--- src/rtl/uart_rx_fifo.sv ---
// Receive-side byte FIFO between the UART receiver and the CPU register port.
// First-word-fall-through head, sticky overrun, and level/timeout interrupt.
module uart_rx_fifo #(
    parameter int DEPTH_LOG2 = 4
) (
    input  logic                  clk,
    input  logic                  rst,
    input  logic [7:0]            rx_data,
    input  logic                  rx_valid,
    input  logic                  rd_strobe,
    output logic [7:0]            rd_data,
    output logic [DEPTH_LOG2:0]   fifo_count,
    output logic                  fifo_empty,
    output logic                  fifo_full,
    input  logic                  flush,
    output logic                  overrun,
    input  logic                  overrun_clr,
    input  logic [DEPTH_LOG2:0]   irq_threshold,
    input  logic [15:0]           timeout_cycles,
    output logic                  irq
);

    localparam int                DEPTH    = 1 << DEPTH_LOG2;
    localparam logic [DEPTH_LOG2:0] FULL_CNT = (DEPTH_LOG2+1)'(DEPTH);

    logic [7:0]            mem_q [DEPTH];
    logic [DEPTH_LOG2-1:0] wr_ptr_q, wr_ptr_d, rd_ptr_q, rd_ptr_d;
    logic [DEPTH_LOG2:0]   count_q, count_d;
    logic [15:0]           idle_q, idle_d;
    logic                  overrun_q, overrun_d;
    logic                  empty, full, push, pop, drop;

    always_comb begin
        empty = (count_q == '0);
        full  = (count_q == FULL_CNT);
        pop   = rd_strobe && !empty;
        // A pop in the same cycle frees the slot, so a full FIFO still accepts.
        push  = rx_valid && (!full || pop);
        drop  = rx_valid && !push;

        wr_ptr_d  = wr_ptr_q;
        rd_ptr_d  = rd_ptr_q;
        count_d   = count_q;
        overrun_d = overrun_q;
        idle_d    = idle_q;

        if (flush) begin
            wr_ptr_d = '0;
            rd_ptr_d = '0;
            count_d  = '0;
        end else begin
            if (push) wr_ptr_d = wr_ptr_q + 1'b1;
            if (pop)  rd_ptr_d = rd_ptr_q + 1'b1;
            if (push && !pop)      count_d = count_q + 1'b1;
            else if (pop && !push) count_d = count_q - 1'b1;
        end

        if (drop && !flush)  overrun_d = 1'b1;
        else if (overrun_clr) overrun_d = 1'b0;

        // Saturating compare also covers timeout_cycles being lowered below idle.
        if (flush || push || pop || empty)  idle_d = '0;
        else if (idle_q >= timeout_cycles)  idle_d = timeout_cycles;
        else                                idle_d = idle_q + 16'd1;
    end

    always_ff @(posedge clk) begin
        if (rst) begin
            wr_ptr_q  <= '0;
            rd_ptr_q  <= '0;
            count_q   <= '0;
            idle_q    <= '0;
            overrun_q <= 1'b0;
        end else begin
            wr_ptr_q  <= wr_ptr_d;
            rd_ptr_q  <= rd_ptr_d;
            count_q   <= count_d;
            idle_q    <= idle_d;
            overrun_q <= overrun_d;
        end
    end

    always_ff @(posedge clk) begin
        if (!rst && !flush && push) mem_q[wr_ptr_q] <= rx_data;
    end

    assign rd_data    = empty ? 8'h00 : mem_q[rd_ptr_q];
    assign fifo_count = count_q;
    assign fifo_empty = empty;
    assign fifo_full  = full;
    assign overrun    = overrun_q;
    assign irq        = ((irq_threshold != '0) && (count_q >= irq_threshold)) ||
                        ((timeout_cycles != '0) && !empty && (idle_q == timeout_cycles));

endmodule

--- config.mk ---
export PLATFORM = asap7
export DESIGN_NAME = uart_rx_fifo
export DESIGN_NICKNAME = d
export VERILOG_FILES = /design/src/rtl/uart_rx_fifo.sv
export SDC_FILE = /design/constraint.sdc
export NUM_CORES = 1
export LEC_CHECK = 0
export BUFFER_PORTS_ARGS = -buffer_cell BUFx2_ASAP7_75t_R
export CORE_UTILIZATION = 57
export CORNER = BC
export CTS_BUF_LIST = BUFx4_ASAP7_75t_R
export DETAILED_ROUTE_END_ITERATION = 16
export HOLD_SLACK_MARGIN = 3.0
export PLACE_DENSITY = 0.8
export SYNTH_ARGS = -nofsm -noshare
export SYNTH_HDL_FRONTEND = slang
export SYNTH_SLANG_ARGS = --single-unit
--- constraint.sdc ---
# times in ps, capacitances in fF
create_clock -name clk -period 260 [get_ports clk]
set_clock_uncertainty 20 [all_clocks]
set_input_delay 52 -clock clk [delete_from_list [all_inputs] [get_ports clk]]
set_output_delay 52 -clock clk [all_outputs]
set_load 3 [all_outputs]
==> impl_results.md, run 1 <==
- Number of port buffers: 51
- Tot GR Track Use: 10.4%
- Std cell rows: 53
- Post-synthesis cell area: 120 µm²
- Final GP Congestion: between 0.5 and 0.6
- Maximum fanout count along the critical path: 14
- Half-perimeter wire length of the detailed placement result: ~1600 µm
- Final worst setup slack: -74.2 ps
- Critical Path RT: ~190 ps
- TritonCTS buffer count: 17
- Total die area: between 200 and 300 µm²
- Largest net degree at the start of global routing: 32
- Drt drc: 0
- Crit. End Element: primary output
- Wire length per cell after detailed routing: between 1.5 and 2 µm
- Number of diodes added for antenna fixing: 0
- Maximum level of the CTS H-tree: 4
- Final global-route overflow total: 0
- Post-Synthesis Cells: 960
- Number of endpoints failing setup at the final stage: 10
- Synthesis-stage register bit count: approximately 160
- Outcome: finished with violations
- Post-synthesis async set-or-reset flop share: 0%
- First DRT Iteration DRCs: between 150 and 200
- Max Clk Rate: approximately 3.0 GHz
- Cell chain of the critical path: BUFx6f, BUFx6f, NAND2x1, OA211x2, OR3x1, AND3x1, OA21x2, BUFx2
- Post-layout min period: approximately 330 ps
- Final Max Tran Viols: 0
- Critical path's most frequent cell: BUFx6f_ASAP7_75t_R
- Transition at the pin with the smallest max-transition slack: 70.6 ps
- Critical setup path kind: register to primary output
- Ratio of cells with drive above 1 in the final layout: 36.6%
- Leading cell types by total area after synthesis: DFFHQNx1_ASAP7_75t_R (39%), AO21x1_ASAP7_75t_R (9.8%), NOR2x1_ASAP7_75t_R (8.0%), NAND2x1_ASAP7_75t_R (7.3%), OA211x2_ASAP7_75t_R (6.7%)
- Worst ir drop on vdd: 0.00531 V
- Height of the chip: roughly 16 µm
- Total number of clock tree sinks: approximately 160
- Ports placed on the boundary: 52
- Clk pin slew, worst setup/hold paths: between 20 and 25 ps
- Syn nets: around 1,000
- Post-synth top cells: DFFHQNx1_ASAP7_75t_R (162), AO21x1_ASAP7_75t_R (134), NOR2x1_ASAP7_75t_R (109)
- Final #Nets: ~1,100
- Total design power: between 1.5 and 2 mW
- Leakage: about 100 nW
- M3 GRT Util: around a fifth
- Sequential element share of the synthesized area: between 30% and 40%
- Detailed Route WL: 2270 µm
- Cell type with the highest aggregate area in the netlist: DFFHQNx1_ASAP7_75t_R
- Wire length of the first global-routing pass: roughly 3600 µm
- HP Class: input port to register
- Power density over the cells: roughly 14,000 nW/µm²
- Global routing M2 resource utilization: approximately a quarter
- Final Hold Violating Endpoints: 0
- Synthesized area per cell: 0.125 µm²
- Pre-CTS setup slack: -32.7 ps
- Core Footprint: just over 200 µm²
- Number of global-route vias before repair: 7,790
- Violations in the final reports: negative setup slack
- Slowest stage cell, crit path: DFFHQNx3_ASAP7_75t_R
- Filler instances: 1,072
- Maximum clock insertion buffer count: 2
- Fin crit share: 129%
- YS warnings: 1
- GRT M4 Usage: under 10%
- Global-route layer with the greatest usage: M2
- TritonCTS clock tree: done
- Latest clock arrival within the worst-skew pair: 57 ps
- Highest cell delay on the worst timing path: 56 ps
- Unique cell type count in the Yosys netlist: 36
- Crit path DAT: about 260 ps
- Most used DFF post-synth: DFFHQNx1_ASAP7_75t_R
- Horizontal extent of the die: 16.5 µm
- Setup repair after global routing missed its margin: true
- Max Cap Violations: 0
- Type of element launching the critical path: register
- Number of antenna-violating nets in the routed design: 0
- Inst Count DP: about 1,100
- Most used standard cell by instance count after synthesis: DFFHQNx1_ASAP7_75t_R
- Via count normalized by instance count: 7.13
- Final non-filler cell total: around 1,200
- Slew headroom: 77.9%
- Effective utilization at floorplan: 58.1%
- Final Core Density: 65.6%
- Root Buffer: BUFx4_ASAP7_75t_R
- Area share of the largest cell type after synthesis: 39.4%
- Synth-to-Final Area Change: 13.1%
- Number of detailed-routing iterations run before antenna repair: 6
- Routed vias: around 8,400
critical path, delay by kind of cell, from the launching register on:
family,cells,cell delay [ps]
compound gates,2,42
simple gates,3,43
buf+inv,3,58
flops,1,56
per-layer routing:
metal / part of all wire, % / wire length, µm
M2: 39 / 888
M3: 49 / 1120
M4: 9.3 / 210
M5: 2.3 / 52
M6: 0 / 0
M7: 0 / 0
final timing paths:
check | start | end | slack, ps | depth (start not counted)
max reg2reg | fifo_count[2] | fifo_count[3] | -5 | 12
max | register | rd_data[4] | -74 | 8
min reg2reg | overrun | overrun | 25 | 2
min | rx_data[3] | mem_q[4][3] | 6 | 2
state kept, by name, indices dropped and copies added, names as in the netlist, named ones only:
register,count
fifo_count,5
idle_q,16
mem_q,128
overrun,1
rd_ptr_q,4
wr_ptr_q,4
area by class of cell:
type / count / area, µm² / share of cell area [%]
inverters: 84 / 3.69 / 2.72
multi-input cells: 649 / 63.7 / 47.1
clock buffers: 18 / 1.84 / 1.36
well taps: 106 / 3.09 / 2.28
flip-flops and latches: 162 / 47.3 / 34.9
clock inverters: 14 / 1.92 / 1.42
repair buffers: 150 / 13.9 / 10.2
cell families after synthesis:
kind of cell / Yosys count / synth area share, %
xor+xnor: 24 / 3.23
simple gates: 358 / 27.3
flops: 162 / 39.4
fa+ha+maj: 10 / 1.16
compound gates: 257 / 21.4
buf+inv: 149 / 7.45
timing repair:
action	in CTS	in global routing
pin swaps	10	15
hold endpoints to repair	6	3
setup buffers	4	4
hold buffers	8	2
setup endpoints to repair	19	12
gates cloned	0	0
gates resized for setup	3	8
power breakdown:
group          leakage (nW)  total (mW)  internal [mW]  switching (mW)
registers              22.2        1.02          0.989          0.0290
logic                  74.1       0.311          0.180           0.131
clock network          2.59       0.609          0.212           0.397
total                  98.9        1.94           1.38           0.557
layout by cell type, fill, tap and decap left out, types with 2 or more instances in the layout:
master	netlist	routed
OR5x1_ASAP7_75t_R	10	10
MAJx2_ASAP7_75t_R	9	9
INVx8_ASAP7_75t_R	0	2
NAND2x2_ASAP7_75t_R	3	4
INVx1_ASAP7_75t_R	83	83
AND3x1_ASAP7_75t_R	23	22
OR2x2_ASAP7_75t_R	10	10
AND4x1_ASAP7_75t_R	11	10
INVx4_ASAP7_75t_R	0	2
INVx6_ASAP7_75t_R	0	5
AO21x1_ASAP7_75t_R	134	133
OA22x2_ASAP7_75t_R	2	2
OR4x1_ASAP7_75t_R	7	7
BUFx6f_ASAP7_75t_R	3	21
OR4x2_ASAP7_75t_R	2	2
BUFx12f_ASAP7_75t_R	0	2
OA21x2_ASAP7_75t_R	41	41
OR3x1_ASAP7_75t_R	30	30
AND5x1_ASAP7_75t_R	10	10
XOR2x2_ASAP7_75t_R	7	7
AND2x2_ASAP7_75t_R	39	39
AO21x2_ASAP7_75t_R	2	3
BUFx2_ASAP7_75t_R	47	58
BUFx4_ASAP7_75t_R	0	18
NOR2x1_ASAP7_75t_R	109	109
OAI21x1_ASAP7_75t_R	7	7
NAND2x1_ASAP7_75t_R	100	99
OA211x2_ASAP7_75t_R	69	69
BUFx3_ASAP7_75t_R	13	68
INVx2_ASAP7_75t_R	1	2
XNOR2x2_ASAP7_75t_R	16	16
DFFHQNx1_ASAP7_75t_R	162	160
INVx3_ASAP7_75t_R	0	2
metrics by stage:
step | area, µm² | setup TNS [ps] | hold WS [ps]
final | 135 | -649 | 6.12
after global routing | 135 | -722 | 3.00
after CTS | 135 | -633 | 3.60
after detailed placement | 130 | -252 | 24.9
after global placement | 130 | -216 | 24.7
after floorplan | 120 | -33.1 | 23.8
Power figures use the tool's default switching activity.
==> run 2, diff against run 1 <==
==> constraint.sdc (replaced) <==
# times in ps, capacitances in fF
create_clock -name clk -period 260 [get_ports clk]
set_clock_uncertainty 20 [all_clocks]
set_input_delay 0 -clock clk [delete_from_list [all_inputs] [get_ports clk]]
set_output_delay 0 -clock clk [all_outputs]
set_load 3 [all_outputs]
==> impl_results.md, run 2 (synthesis results as in run 1) <==
- Height of the chip: 16.5 µm (unchanged)
- Wire length per cell after detailed routing: 2.01 µm (was 1.92 µm)
- Critical Path RT: 240 ps (was 188 ps)
- Leakage: 109 nW (was 98.9 nW)
- Number of port buffers: 51 (unchanged)
- Half-perimeter wire length of the detailed placement result: 1430 µm (was 1570 µm)
- Final Core Density: 70.5% (was 65.6%)
- Clk pin slew, worst setup/hold paths: 22 ps (was 23 ps)
- Final Max Tran Viols: 0 (unchanged)
- Maximum clock insertion buffer count: 2 (unchanged)
- Routed vias: 9,285 (was 8,438)
- Ports placed on the boundary: 52 (unchanged)
- Number of detailed-routing iterations run before antenna repair: 4 (was 6)
- Slew headroom: 69.5% (was 77.9%)
- Number of flip-flops in the largest register: 128 (unchanged)
- Effective utilization at floorplan: 58.1% (unchanged)
- Slowest stage cell, crit path: DFFHQNx3_ASAP7_75t_R (unchanged)
- Reg area: 47.3 µm² (unchanged)
- Total number of clock tree sinks: 162 (unchanged)
- Filler instances: 976 (was 1,072)
- Max Cap Violations: 0 (unchanged)
- Highest cell delay on the worst timing path: 53 ps (was 56 ps)
- Final standard cell area without fillers: 145 µm² (was 135 µm²)
- Ratio of cells with drive above 1 in the final layout: 42.2% (was 36.6%)
- Total design power: 1.97 mW (was 1.94 mW)
- Transition at the pin with the smallest max-transition slack: 97.7 ps (was 70.6 ps)
- Footprint of the multi-input gates: 63.8 µm² (was 63.7 µm²)
- Root Buffer: BUFx4_ASAP7_75t_R (unchanged)
- Synth-to-Final Area Change: 21.4% (was 13.1%)
- Number of antenna-violating nets in the routed design: 0 (unchanged)
- Type of element launching the critical path: register (unchanged)
- TritonCTS clock tree: done (unchanged)
- Final total negative setup slack: -176 ps (was -649 ps)
- Cell chain of the critical path: BUFx12f, BUFx16f, NAND2x1, OA211x2, AO21x1, OA211x2, OA21x2, BUFx6f (was BUFx6f, BUFx6f, NAND2x1, OA211x2, OR3x1, AND3x1, OA21x2, BUFx2)
- Crit path DAT: 262 ps (about the same)
- Final Hold Violating Endpoints: 0 (unchanged)
- Final global-route overflow total: 0 (unchanged)
- Final worst setup slack: -22.4 ps (was -74.2 ps)
- Most common cell after layout, fill and taps aside: BUFx2_ASAP7_75t_R (was DFFHQNx1_ASAP7_75t_R)
- Fin crit share: 109% (was 129%)
- Wire length of the first global-routing pass: 4040 µm (was 3630 µm)
- Final GP Congestion: 0.567 (was 0.575)
- Max Clk Rate: 3.54 GHz (was 2.99 GHz)
- Detailed Route WL: 2590 µm (was 2270 µm)
- Maximum fanout count along the critical path: 8 (was 14)
- Horizontal extent of the die: 16.5 µm (unchanged)
- Std cell rows: 53 (unchanged)
- Drt drc: 0 (unchanged)
- Largest net degree at the start of global routing: 33 (was 32)
- Number of diodes added for antenna fixing: 0 (unchanged)
- Maximum level of the CTS H-tree: 4 (unchanged)
- Final #Nets: 1,203 (was 1,100)
- Tot GR Track Use: 11.6% (was 10.4%)
- Tightest hold margin: 4.13 ps (was 6.12 ps)
- Violations in the final reports: negative setup slack (unchanged)
- Most frequent cells in the layout: BUFx2_ASAP7_75t_R (186), DFFHQNx1_ASAP7_75t_R (160), AO21x1_ASAP7_75t_R (133) (was DFFHQNx1_ASAP7_75t_R (160), AO21x1_ASAP7_75t_R (133), NOR2x1_ASAP7_75t_R (109))
- Total die area: 272 µm² (unchanged)
- Final non-filler cell total: 1,286 (was 1,183)
- Number of global-route vias before repair: 8,490 (was 7,790)
- First DRT Iteration DRCs: 195 (was 198)
- Worst hold path startpoint: rx_data[1] (was rx_data[3])
- Startpoint of the most critical register-to-register path: idle_q[15] (was fifo_count[2])
- Pre-CTS setup slack: -0.540 ps (was -32.7 ps)
- Setup repair after global routing missed its margin: true (unchanged)
- Critical setup path kind: register to primary output (unchanged)
- Critical path's most frequent cell: OA211x2_ASAP7_75t_R (was BUFx6f_ASAP7_75t_R)
- TritonCTS buffer count: 17 (unchanged)
- Crit. End Element: primary output (unchanged)
- Latest clock arrival within the worst-skew pair: 58 ps (was 57 ps)
- Power density over the cells: 13,600 nW/µm² (was 14,300 nW/µm²)
- HP Class: input port to register (unchanged)
- Register ranked first by flip-flop count: mem_q (unchanged)
- Outcome: finished with violations (unchanged)
- Post-layout min period: 282 ps (was 334 ps)
- Core Footprint: 206 µm² (unchanged)
- Number of endpoints failing setup at the final stage: 9 (was 10)
- Placed standard-cell area: 126 µm² (was 130 µm²)
- Via count normalized by instance count: 7.22 (was 7.13)
- Worst ir drop on vdd: 0.00697 V (was 0.00531 V)
- Inst Count DP: 1,088 (was 1,133)
run 2: path summary, 6_finish.rpt:
check                 endpoint  slack [ps]  cells past startpoint
setup / recovery    rd_data[0]         -22                      8
hold / removal    mem_q[11][1]           4                      6
setup reg to reg     idle_q[2]           5                      8
hold reg to reg    mem_q[8][2]          26                      2
run 2: power by group:
group / internal [mW] / leakage (nW) / switching (mW)
clock: 0.211 / 2.55 / 0.399
combinational: 0.206 / 84.7 / 0.139
sequential: 0.989 / 22.2 / 0.0296
total: 1.41 / 109 / 0.567
run 2: layout make-up:
class	instances	area share [%]
Multi-Input combinational cell	649	43.9
Clock inverter	14	1.58
Sequential cell	162	32.5
Inverter	84	2.55
Timing Repair Buffer	253	16.1
Tap cell	106	2.13
Clock buffer	18	1.26
run 2: timing repair:
item                                   CTS  global route
setup endpoints to repair                9            44
cloned                                  11             1
pin swaps                               24            14
setup buffers                            5             6
hold buffers                           144             0
gates resized for setup                 22             2
endpoints found under the hold margin  162             0
run 2: worst max-delay path, delay by kind of cell (launching register included):
kind / cells / cell delay, ps
compound gates: 4 / 88
buf+inv: 3 / 50
flops: 1 / 53
simple gates: 1 / 6
run 2: metal layers:
layer / vias up / wire [µm] / share of wire (%) / GRT usage [%]
M7: - / 0 / 0 / 0
M1: 3649 / - / - / -
M6: 0 / 1 / 0.039 / 0
M3: 628 / 1310 / 50 / 24.7
M4: 63 / 293 / 11 / 2.78
M2: 4943 / 925 / 36 / 26.7
M5: 2 / 61 / 2.4 / 2.19
==> run 3, diff against run 2 <==
--- a/config.mk
+++ b/config.mk
@@ -12,6 +12,7 @@
 export DETAILED_ROUTE_END_ITERATION = 16
 export HOLD_SLACK_MARGIN = 3.0
 export PLACE_DENSITY = 0.8
+export RECOVER_POWER = 100
 export SYNTH_ARGS = -nofsm -noshare
 export SYNTH_HDL_FRONTEND = slang
 export SYNTH_SLANG_ARGS = --single-unit
==> impl_results.md, run 3 (synthesis results as in run 1) <==
- Most frequent cells in the layout: BUFx2_ASAP7_75t_R (198), DFFHQNx1_ASAP7_75t_R (160), AO21x1_ASAP7_75t_R (133) (was BUFx2_ASAP7_75t_R (186), DFFHQNx1_ASAP7_75t_R (160), AO21x1_ASAP7_75t_R (133))
- Ratio of cells with drive above 1 in the final layout: 42.1% (was 42.2%)
- Root Buffer: BUFx4_ASAP7_75t_R (unchanged)
- Startpoint of the most critical register-to-register path: fifo_count[2] (was idle_q[15])
- Tot GR Track Use: 11.6% (unchanged)
- Slew headroom: 69.9% (was 69.5%)
- Final Hold Violating Endpoints: 0 (unchanged)
- Final GP Congestion: 0.567 (unchanged)
- Wire length per cell after detailed routing: 2.02 µm (was 2.01 µm)
- Top Layer Used: M5 (was M6)
- Fin crit share: 109% (about the same)
- Tightest hold margin: 4.10 ps (was 4.13 ps)
- Largest net degree at the start of global routing: 33 (unchanged)
- Cell chain of the critical path: BUFx6f, BUFx16f, NAND2x1, OA211x2, OR3x1, OA211x2, OA21x2, BUFx6f (was BUFx12f, BUFx16f, NAND2x1, OA211x2, AO21x1, OA211x2, OA21x2, BUFx6f)
- Final #Nets: 1,203 (unchanged)
- Most common cell after layout, fill and taps aside: BUFx2_ASAP7_75t_R (unchanged)
- Comb pwr share: 17.4% (was 17.5%)
- Detailed Route WL: 2590 µm (about the same)
- Final Max Tran Viols: 0 (unchanged)
- Effective utilization at floorplan: 58.1% (unchanged)
- Setup repair after global routing missed its margin: true (unchanged)
- Via count normalized by instance count: 7.20 (was 7.22)
- Max Cap Violations: 0 (unchanged)
- Type of element launching the critical path: register (unchanged)
- Post-layout min period: 283 ps (was 282 ps)
- Total die area: 272 µm² (unchanged)
- Half-perimeter wire length of the detailed placement result: 1430 µm (unchanged)
- Number of detailed-routing iterations run before antenna repair: 4 (unchanged)
- TritonCTS clock tree: done (unchanged)
- Routed length on M4: 295 µm (was 293 µm)
- Routed vias: 9,261 (was 9,285)
- Std cell rows: 53 (unchanged)
- Crit. End Element: primary output (unchanged)
- Synth-to-Final Area Change: 21.1% (was 21.4%)
- Number of flip-flops in the largest register: 128 (unchanged)
- Crit path DAT: 263 ps (was 262 ps)
- Final standard cell area without fillers: 145 µm² (about the same)
- Transition at the pin with the smallest max-transition slack: 96.2 ps (was 97.7 ps)
- Internal power: 1.40 mW (was 1.41 mW)
- M2 layer wirelength in the final routing: 933 µm (was 925 µm)
- Final non-filler cell total: 1,286 (unchanged)
- Reg2Reg Depth: 7 (was 8)
- Clk pin slew, worst setup/hold paths: 22 ps (about the same)
- Drt drc: 0 (unchanged)
- Total number of clock tree sinks: 162 (unchanged)
- Worst R2R Setup Slack: 1 ps (was 5 ps)
- Power density over the cells: 13,600 nW/µm² (about the same)
- Number of diodes added for antenna fixing: 0 (unchanged)
- HP Class: input port to register (unchanged)
- Number of global-route vias before repair: 8,490 (unchanged)
- Final global-route overflow total: 0 (unchanged)
- Pre-CTS setup slack: -0.540 ps (unchanged)
- M3 WL post-DR: 1310 µm (unchanged)
- Horizontal extent of the die: 16.5 µm (unchanged)
- First DRT Iteration DRCs: 202 (was 195)
- Placed standard-cell area: 126 µm² (unchanged)
- Final worst setup slack: -22.5 ps (was -22.4 ps)
- Worst setup path end: rd_data[5] (was rd_data[0])
- TritonCTS buffer count: 17 (unchanged)
- Maximum clock insertion buffer count: 2 (unchanged)
- Number of endpoints failing setup at the final stage: 9 (unchanged)
- Final Core Density: 70.3% (was 70.5%)
- Worst ir drop on vdd: 0.00698 V (was 0.00697 V)
- Outcome: finished with violations (unchanged)
- Ports placed on the boundary: 52 (unchanged)
- Critical setup path kind: register to primary output (unchanged)
- Reg power frac: 51.7% (was 51.6%)
- R2R Path End: mem_q[0][7] (was idle_q[2])
- Number of antenna-violating nets in the routed design: 0 (unchanged)
- Max Clk Rate: 3.54 GHz (about the same)
- Latest clock arrival within the worst-skew pair: 58 ps (about the same)
- Violations in the final reports: negative setup slack (unchanged)
- Inst Count DP: 1,088 (unchanged)
- Highest cell delay on the worst timing path: 53 ps (about the same)
- Height of the chip: 16.5 µm (unchanged)
- Slowest stage cell, crit path: DFFHQNx3_ASAP7_75t_R (unchanged)
- Critical Path RT: 240 ps (about the same)
- Net switching share of the total power: 28.7% (about the same)
- Part of the power in the clock network: 30.9% (about the same)
- Switching power of the nets: 0.566 mW (was 0.567 mW)
- Maximum level of the CTS H-tree: 4 (unchanged)
- Number of port buffers: 51 (unchanged)
- Register ranked first by flip-flop count: mem_q (unchanged)
- Leakage: 109 nW (about the same)
- Wire length of the first global-routing pass: 4040 µm (unchanged)
- Core Footprint: 206 µm² (unchanged)
- Maximum fanout count along the critical path: 8 (unchanged)
==> run 3: stage by stage <==
step	setup TNS (ps)	power [mW]
floorplan	-21.4	1.28
global placement	0	1.34
detailed placement	-1.52	1.34
CTS	-163	1.97
global route	-301	2.01
finish	-177	1.97
==> run 3: worst min path at each step <==
stage / slack, ps / startpoint / cells after the start / endpoint
final: 4 / rx_data[1] / 6 / mem_q[11][1]
after global routing: 4 / flush / 7 / fifo_count[2]
after CTS: 4 / rx_data[1] / 6 / mem_q[5][1]
after detailed placement: -0.4 / overrun_clr / 3 / overrun
after global placement: -0.7 / overrun_clr / 3 / overrun
after floorplan: -16 / rx_data[7] / 1 / mem_q[1][7]
==> run 3: area by class of cell <==
class                           count  area (µm²)
Clock buffer                       18        1.84
Sequential cell                   162        47.3
Fill cell                         984        61.2
Clock inverter                     14        2.30
Multi-Input combinational cell    649        63.8
Timing Repair Buffer              253        23.0
Tap cell                          106        3.09
Inverter                           84        3.70
==> run 3: power groups by stage <==
stage	Combinational, mW	Clock (mW)	Sequential (mW)
finish	0.343	0.608	1.02
detailed placement	0.284	0	1.06
global placement	0.282	0	1.06
CTS	0.340	0.608	1.02
floorplan	0.223	0	1.06
global route	0.355	0.634	1.02
==> run 3: critical path, delay by kind of cell, from the launching register on <==
kind	cells	cell delay, ps
AND/OR/NAND/NOR	2	27
flip-flops	1	53
AO/OA/AOI/OAI	3	71
buffers and inverters	3	50
==> run 3: layer usage <==
metal / up-vias / global-route usage, %
M7: - / 0
M4: 57 / 2.78
M2: 4942 / 26.7
M6: 0 / 0
M5: 0 / 2.19
M1: 3649 / -
M3: 613 / 24.7
==> run 3: what timing repair did <==
action,in CTS,in global routing
setup buffers,5,6
setup endpoints to repair,9,44
resized for setup,22,2
gates cloned,11,1
pin swaps,24,14
hold buffers,144,0
hold endpoints to repair,162,0
